<file path="src/rtl/player_bullet.sv">
// Player shot launcher/mover and bullet sprite renderer for the alien-collision interface.
// Optional macro BULLET_AUTOFIRE_EN: holding fire in IDLE requests a launch at every frame start.
module player_bullet #(
    parameter int          BULLET_W        = 4,
    parameter int          BULLET_H        = 10,
    parameter int          BULLET_SPEED    = 8,
    parameter int          COOLDOWN_FRAMES = 15,
    parameter logic [23:0] BULLET_COLOR    = 24'hFFFF00
) (
    input  logic               pixel_clk,
    input  logic               rst,
    input  logic               fsync,
    input  logic signed [11:0] hpos,
    input  logic signed [11:0] vpos,
    input  logic               fire,
    input  logic signed [11:0] player_x,
    input  logic signed [11:0] player_y,
    input  logic               hit,
    output logic signed [11:0] bullet_x,
    output logic signed [11:0] bullet_y,
    output logic               bullet_active,
    output logic [7:0]         shots_fired,
    output logic [7:0]         pixel [0:2],
    output logic               active
);

    localparam int CNT_W = (COOLDOWN_FRAMES > 0) ? $clog2(COOLDOWN_FRAMES + 1) : 1;

    localparam logic signed [11:0] SPEED_S  = 12'(BULLET_SPEED);
    localparam logic signed [11:0] HEIGHT_S = 12'(BULLET_H);
    localparam logic signed [12:0] HALF_W13 = 13'(BULLET_W / 2);
    localparam logic signed [12:0] H13      = 13'(BULLET_H);
    localparam logic signed [12:0] ONE13    = 13'sd1;

    typedef enum logic [1:0] {
        IDLE,
        FLYING,
        COOLDOWN
    } state_t;

    state_t             state;
    logic               fire_d;
    logic               fire_req;
    logic [CNT_W-1:0]   cooldown_cnt;

    logic               fire_edge;
    logic               launch_req;
    logic signed [11:0] step_y;
    logic signed [11:0] launch_y;
    logic               off_top;

    assign fire_edge = fire & ~fire_d;

`ifdef BULLET_AUTOFIRE_EN
    assign launch_req = fire_req | fire_edge | fire;
`else
    assign launch_req = fire_req | fire_edge;
`endif

    assign step_y   = bullet_y - SPEED_S;
    assign launch_y = player_y - HEIGHT_S;
    assign off_top  = (step_y < 12'sd0);

    // Shot life cycle; fire edges seen while FLYING are dropped, never queued.
    always_ff @(posedge pixel_clk) begin
        if (rst) begin
            state         <= IDLE;
            bullet_x      <= '0;
            bullet_y      <= '0;
            bullet_active <= 1'b0;
            shots_fired   <= '0;
            fire_req      <= 1'b0;
            fire_d        <= 1'b0;
            cooldown_cnt  <= '0;
        end else begin
            fire_d <= fire;
            case (state)
                IDLE: begin
                    if (fsync && launch_req) begin
                        bullet_x      <= player_x;
                        bullet_y      <= launch_y;
                        bullet_active <= 1'b1;
                        shots_fired   <= shots_fired + 8'd1;
                        fire_req      <= 1'b0;
                        state         <= FLYING;
                    end else if (fire_edge) begin
                        fire_req <= 1'b1;
                    end
                end
                FLYING: begin
                    if (hit || (fsync && off_top)) begin
                        bullet_active <= 1'b0;
                        cooldown_cnt  <= CNT_W'(COOLDOWN_FRAMES);
                        state         <= COOLDOWN;
                    end else if (fsync) begin
                        bullet_y <= step_y;
                    end
                end
                COOLDOWN: begin
                    if (fire_edge) begin
                        fire_req <= 1'b1;
                    end
                    if (cooldown_cnt == '0) begin
                        state <= IDLE;
                    end else if (fsync) begin
                        cooldown_cnt <= cooldown_cnt - 1'b1;
                    end
                end
                default: begin
                    state <= IDLE;
                end
            endcase
        end
    end

    // Sprite bounds are widened to 13 bits so edge-of-range positions cannot wrap.
    logic signed [12:0] bx;
    logic signed [12:0] by;
    logic signed [12:0] hx;
    logic signed [12:0] vy;
    logic signed [12:0] x_lo;
    logic signed [12:0] x_hi;
    logic signed [12:0] y_hi;
    logic               in_x;
    logic               in_y;

    assign bx   = {bullet_x[11], bullet_x};
    assign by   = {bullet_y[11], bullet_y};
    assign hx   = {hpos[11], hpos};
    assign vy   = {vpos[11], vpos};
    assign x_lo = bx - HALF_W13;
    assign x_hi = bx + HALF_W13 - ONE13;
    assign y_hi = by + H13 - ONE13;

    assign in_x   = (hx >= x_lo) && (hx <= x_hi);
    assign in_y   = (vy >= by) && (vy <= y_hi);
    assign active = bullet_active && in_x && in_y;

    always_comb begin
        pixel[2] = 8'h00;
        pixel[1] = 8'h00;
        pixel[0] = 8'h00;
        if (active) begin
            pixel[2] = BULLET_COLOR[23:16];
            pixel[1] = BULLET_COLOR[15:8];
            pixel[0] = BULLET_COLOR[7:0];
        end
    end

endmodule

</file>
<file path="config.mk">
export PLATFORM = asap7
export DESIGN_NAME = player_bullet
export DESIGN_NICKNAME = d
export VERILOG_FILES = /design/src/rtl/player_bullet.sv
export SDC_FILE = /design/constraint.sdc
export NUM_CORES = 1
export LEC_CHECK = 0
export BUFFER_PORTS_ARGS = -buffer_cell BUFx4_ASAP7_75t_R
export CAP_MARGIN = 20
export CORE_MARGIN = 1
export CORE_UTILIZATION = 30
export CORNER = BC
export DETAILED_ROUTE_END_ITERATION = 10
export PLACE_DENSITY_LB_ADDON = 0.2
export SETUP_SLACK_MARGIN = 20.0
export SYNTH_ARGS = -nofsm -noshare
export SYNTH_HDL_FRONTEND = slang
export SYNTH_SLANG_ARGS = --single-unit
</file>
<file path="constraint.sdc">
# times in ps, capacitances in fF
create_clock -name pixel_clk -period 495 [get_ports pixel_clk]
set_input_delay 24.75 -clock pixel_clk [delete_from_list [all_inputs] [get_ports pixel_clk]]
set_output_delay 24.75 -clock pixel_clk [all_outputs]
set_load 1 [all_outputs]
</file>
Word level (Yosys, flattened, before mapping)
Cells that the tools add are included.
W data, S select, Z words.
{"block": "word_totals", "output_inout_bits": 58, "inputBits": 53, "ff_bits": 41}
{"block": "op_classes", "muxes": 19, "n_addsub": 9, "reduce_logical": 17, "n_bitwise": 3, "n_eq_ne": 9, "order_cmp": 5}
{"cell": "$mux W12", "count": 3}
{"cell": "$le A12 B13 Y1", "count": 2}
{"cell": "$sub A13 B2 Y13 const B", "count": 2}
{"cell": "$pmux W12 S2", "count": 1}
{"cell": "$sub A12 B5 Y12 const B", "count": 2}
{"cell": "$mux W16", "count": 1}
{"cell": "$ne A2 B2 Y1 const B", "count": 7}
{"cell": "$add A12 B3 Y13 const B", "count": 1}
{"cell": "$add A12 B5 Y13 const B", "count": 1}
{"cell": "$ge A12 B13 Y1", "count": 1}
{"cell": "$sub A12 B3 Y13 const B", "count": 1}
{"cell": "$ge A12 B12 Y1", "count": 1}
{"cell": "$lt A12 B1 Y1 const B", "count": 1}
{"cell": "$mux W4", "count": 3}
{"cell": "$add A8 B1 Y8 const B", "count": 1}
{"cell": "$pmux W4 S2", "count": 1}
{"cell": "$reduce_and A4 Y1", "count": 2}
{"cell": "$logic_and A1 B1 Y1", "count": 6}
{"cell": "$mux W2", "count": 3}
{"cell": "$pmux W2 S3", "count": 1}
{"cell": "$reduce_and A3 Y1", "count": 2}
{"cell": "$reduce_bool A2 Y1", "count": 3}
{"cell": "$logic_not A4 Y1", "count": 1}
{"cell": "$mux W1", "count": 4}
{"cell": "10 further kinds", "count": 11}

Depth between registers and ports, before layout
{"block": "logic_depth", "depth_word": 7, "ltp_mapped": 12, "mapped_depth_nobuf": 9}

Worst setup path after synthesis
OpenSTA, ideal clock, no wires.
{"block": "synth_path", "path_type": "register to output", "startpoint": "register bullet_x[2]", "endpoint": "output port pixel[0] in the netlist's numbering", "path_stages_with_launch": 13, "slack_ps": 170.2, "t_arrival_ps": 300.1, "required_ps": 470.2, "path_buffers": 3, "path_cell_list": "DFFHQNx1 -> BUFx6f -> OR4x1 -> BUFx6f -> OR3x2 -> OR5x1 -> OA211x2 -> NAND2x1 -> OA21x2 -> NAND3x1 -> OA211x2 -> OA21x2 -> BUFx2"}
{"item": "start, declared", "line": "19", "source": "output logic signed [11:0] bullet_x,"}
{"item": "start signal, assigned", "line": "80", "source": "bullet_x <= player_x;"}
{"item": "end, declared", "line": "23", "source": "output logic [7:0] pixel [0:2],"}

==> results.toml <==
[grt]
track_usage_pct = 6.38
grt_pass1_wl_um = 2380
overflow = 0
grt_pass1_vias = 4910
grt_max_degree = 32

[detailed_routing]
via_count = 5156
post_drt_wl_per_cell_um = 2.05
drt_iter0_markers = 92
first_pass_iters = 4
antenna_left = 0
wl_m2_um = 629
route.m3.wl_um = 694
drt_drc_violations_left = 0
wl_um = 1490
viasPerCell = 7.07
wl_m4_um = 105

[critical_path]
crit_arrival_ps = 393
crit_path_end_kind = "output pin"
critPathKind = "reg2out"
crit_fanout = 17
startpoint_type = "flip-flop"
required_ps = 470
rrSetupSlack_ps = 156

[run_status]
outcome = "finished clean"

[job]
maxCapViolations = 0

[timing]
relSlewSlack_pct = 53.7
tightest_slew_ps = 148
setup-tns-final_ps = 0
setup_viol_count_final = 0
fmax_mhz = 2400
slew_viol_final = 0
finalHoldViolCount = 0
post-route-period-util_pct = 84.3
finClkSkew_ps = 2.95
period_minus_slack_ps = 417
grt_setup_unrepaired = "no"

[cts]
clock_latency_ps = 44
clock_path_buffers = 2
cts_buffers = 5
post-cts-setup-buffer-count = 0
h-tree-depth = 2
clockRootBuffer = "BUFx4"
clkTransAtPathRegs_ps = 21
cts_sinks = 41
cts_tree = "done"

[synth]
yosys.area.top_type = "DFFHQNx1"
syn_avg_cell_area_sq_um = 0.112
yosysMostFrequentCell = "BUFx2"
ys.flop_type = "DFFHQNx1"
async_reset_ff_share_pct = 0
yosysSeqAreaShare_pct = 18.6
synth.area.top_cells = "DFFHQNx1 19%, AO21x1 7.6%, OA211x2 7.6%"
ys_seq_elements = 41
ys_warn_count = 1
syn_area_sq_um = 64.2
synth_common_cells = "63 x BUFx2, 57 x INVx1, 56 x AO21x1"
synth_cell_types = 39
syn-instance-count = 572
netlist.area_leader.share_pct = 18.6

[placement]
port_buffers = 102
placed_area_sq_um = 72.8
hpwlAfterDp_um = 1200
gp_congestion = 0.556

[die]
fp-row-count = 53
core_area_sq_um = 209
dieArea_sq_um = 276
die_y_um = 16.6
die_w_um = 16.6
io_pins = 111
start_util_pct = 30.8

[power_and_ir_drop]
p_switching_w = 0.000167
swShare_pct = 33.0
p_leak_nw = 49.0
ir_worst_vdd_uv = 1670
p_per_area_mw_per_mm2 = 6830
pwr-share-seq_pct = 31.8
p_int_w = 0.000340
power_frac_clock_pct = 22.6
p_comb_share_pct = 45.6

[finish]
drive_gt1_share_pct = 44.9
nets = 675
syn_to_final_growth_pct = 15.6
final_area_sq_um = 74.2
diodes = 0

[min_path]
worst_hold_path_type = "in2reg"
## final cells by class
type / count / area [sq um]
timing repair buffer: 104 / 10.6
inverter: 57 / 2.49
clock inverter: 1 / 0.117
multi-input combinational: 405 / 44.5
clock buffer: 7 / 1.18
fill: 1020 / 134
tap: 106 / 3.09
tie: 8 / 0.350
sequential: 41 / 12.0
## per-stage QoR
| step | instances | setup slack, ps | hold slack, ps | power, W | util [%] |
|---|---|---|---|---|---|
| after floorplan | 579 | 170 | 27.7 | 0.000358 | - |
| after global placement | 719 | 132 | 46.1 | 0.000396 | 34.9 |
| after detailed placement | 719 | 129 | 46.3 | 0.000397 | 34.9 |
| after CTS | 729 | 80.4 | 4.11 | 0.000510 | 35.6 |
| after global routing | 729 | 67.2 | 2.98 | 0.000525 | 35.6 |
| final | 729 | 77.7 | 4.51 | 0.000507 | 35.6 |
## flip-flops by register name, summed over array words and instances, names as in the netlist
| register | flops |
|---|---|
| cooldown_cnt | 4 |
| bullet_x | 12 |
| bullet_y | 12 |
| fire_d | 1 |
| shots_fired | 8 |
| state | 2 |
| bullet_active | 1 |
| fire_req | 1 |
## critical path: stages, from the launching register on
cell,delay [ps]
DFFHQNx1,61
OR4x1,62
OR3x2,44
OR5x1,33
OA211x2,27
NAND2x1,11
OA21x2,18
NAND3x1,8
OA211x2,27
OA21x2,25
BUFx4,27
## repair_timing
action,in CTS,in global routing
resized for setup,0,0
hold endpoints to repair,2,0
hold buffers,2,0
## path summary, 6_finish.rpt
check                                                   from                       end  depth (start not counted)
worst min-delay path                             player_x[7]  bullet_x[7]$_SDFFE_PP0P_                          2
worst min register to register  cooldown_cnt[3]$_SDFFE_PP0P_     state[0]$_SDFFE_PP0P_                          2
worst max-delay path                bullet_x[1]$_SDFFE_PP0P_                 pixel[10]                         10
worst max register to register      bullet_y[4]$_SDFFE_PP0P_  bullet_y[3]$_SDFFE_PP0P_                          9
## power groups by stage
stage                     sequential, W  combinational [W]  clock [W]
after floorplan                0.000148           0.000209          0
after global placement         0.000166           0.000230          0
after detailed placement       0.000166           0.000231          0
after CTS                      0.000161           0.000232   0.000117
after global routing           0.000162           0.000242   0.000120
final                          0.000161           0.000231   0.000115
## metal layers
layer,track usage (%),vias up,share of wire (%)
M1,-,2086,-
M2,15.1,2746,42
M3,12.3,254,46
M4,1.84,70,7.0
M5,1.86,0,4.4
M6,0,0,0
M7,0,-,0
## cell usage in the layout, fill, tap and decap left out, drive strengths merged, types with 11 or more instances in the layout
cell / instances
XNOR2: 30
OA211: 42
BUF: 111
XOR2: 12
DFFHQN: 41
AOI21: 15
AND3: 29
NAND2: 27
OA21: 28
OR3: 29
AND4: 11
AND2: 21
OAI21: 11
OR2: 16
INV: 58
NOR2: 16
AO21: 56
## cell families after synthesis
family | Yosys count | share of synthesized area [%]
and+or+nand+nor | 168 | 24.1
xor gates and xnor gates | 42 | 10.5
AOI/OAI and AO/OA | 186 | 32.9
adders and majority gates | 9 | 1.84
other | 1 | 0.0681
buffers and inverters | 125 | 12.0
DFF | 41 | 18.6
(Power assumes the default switching activity.)
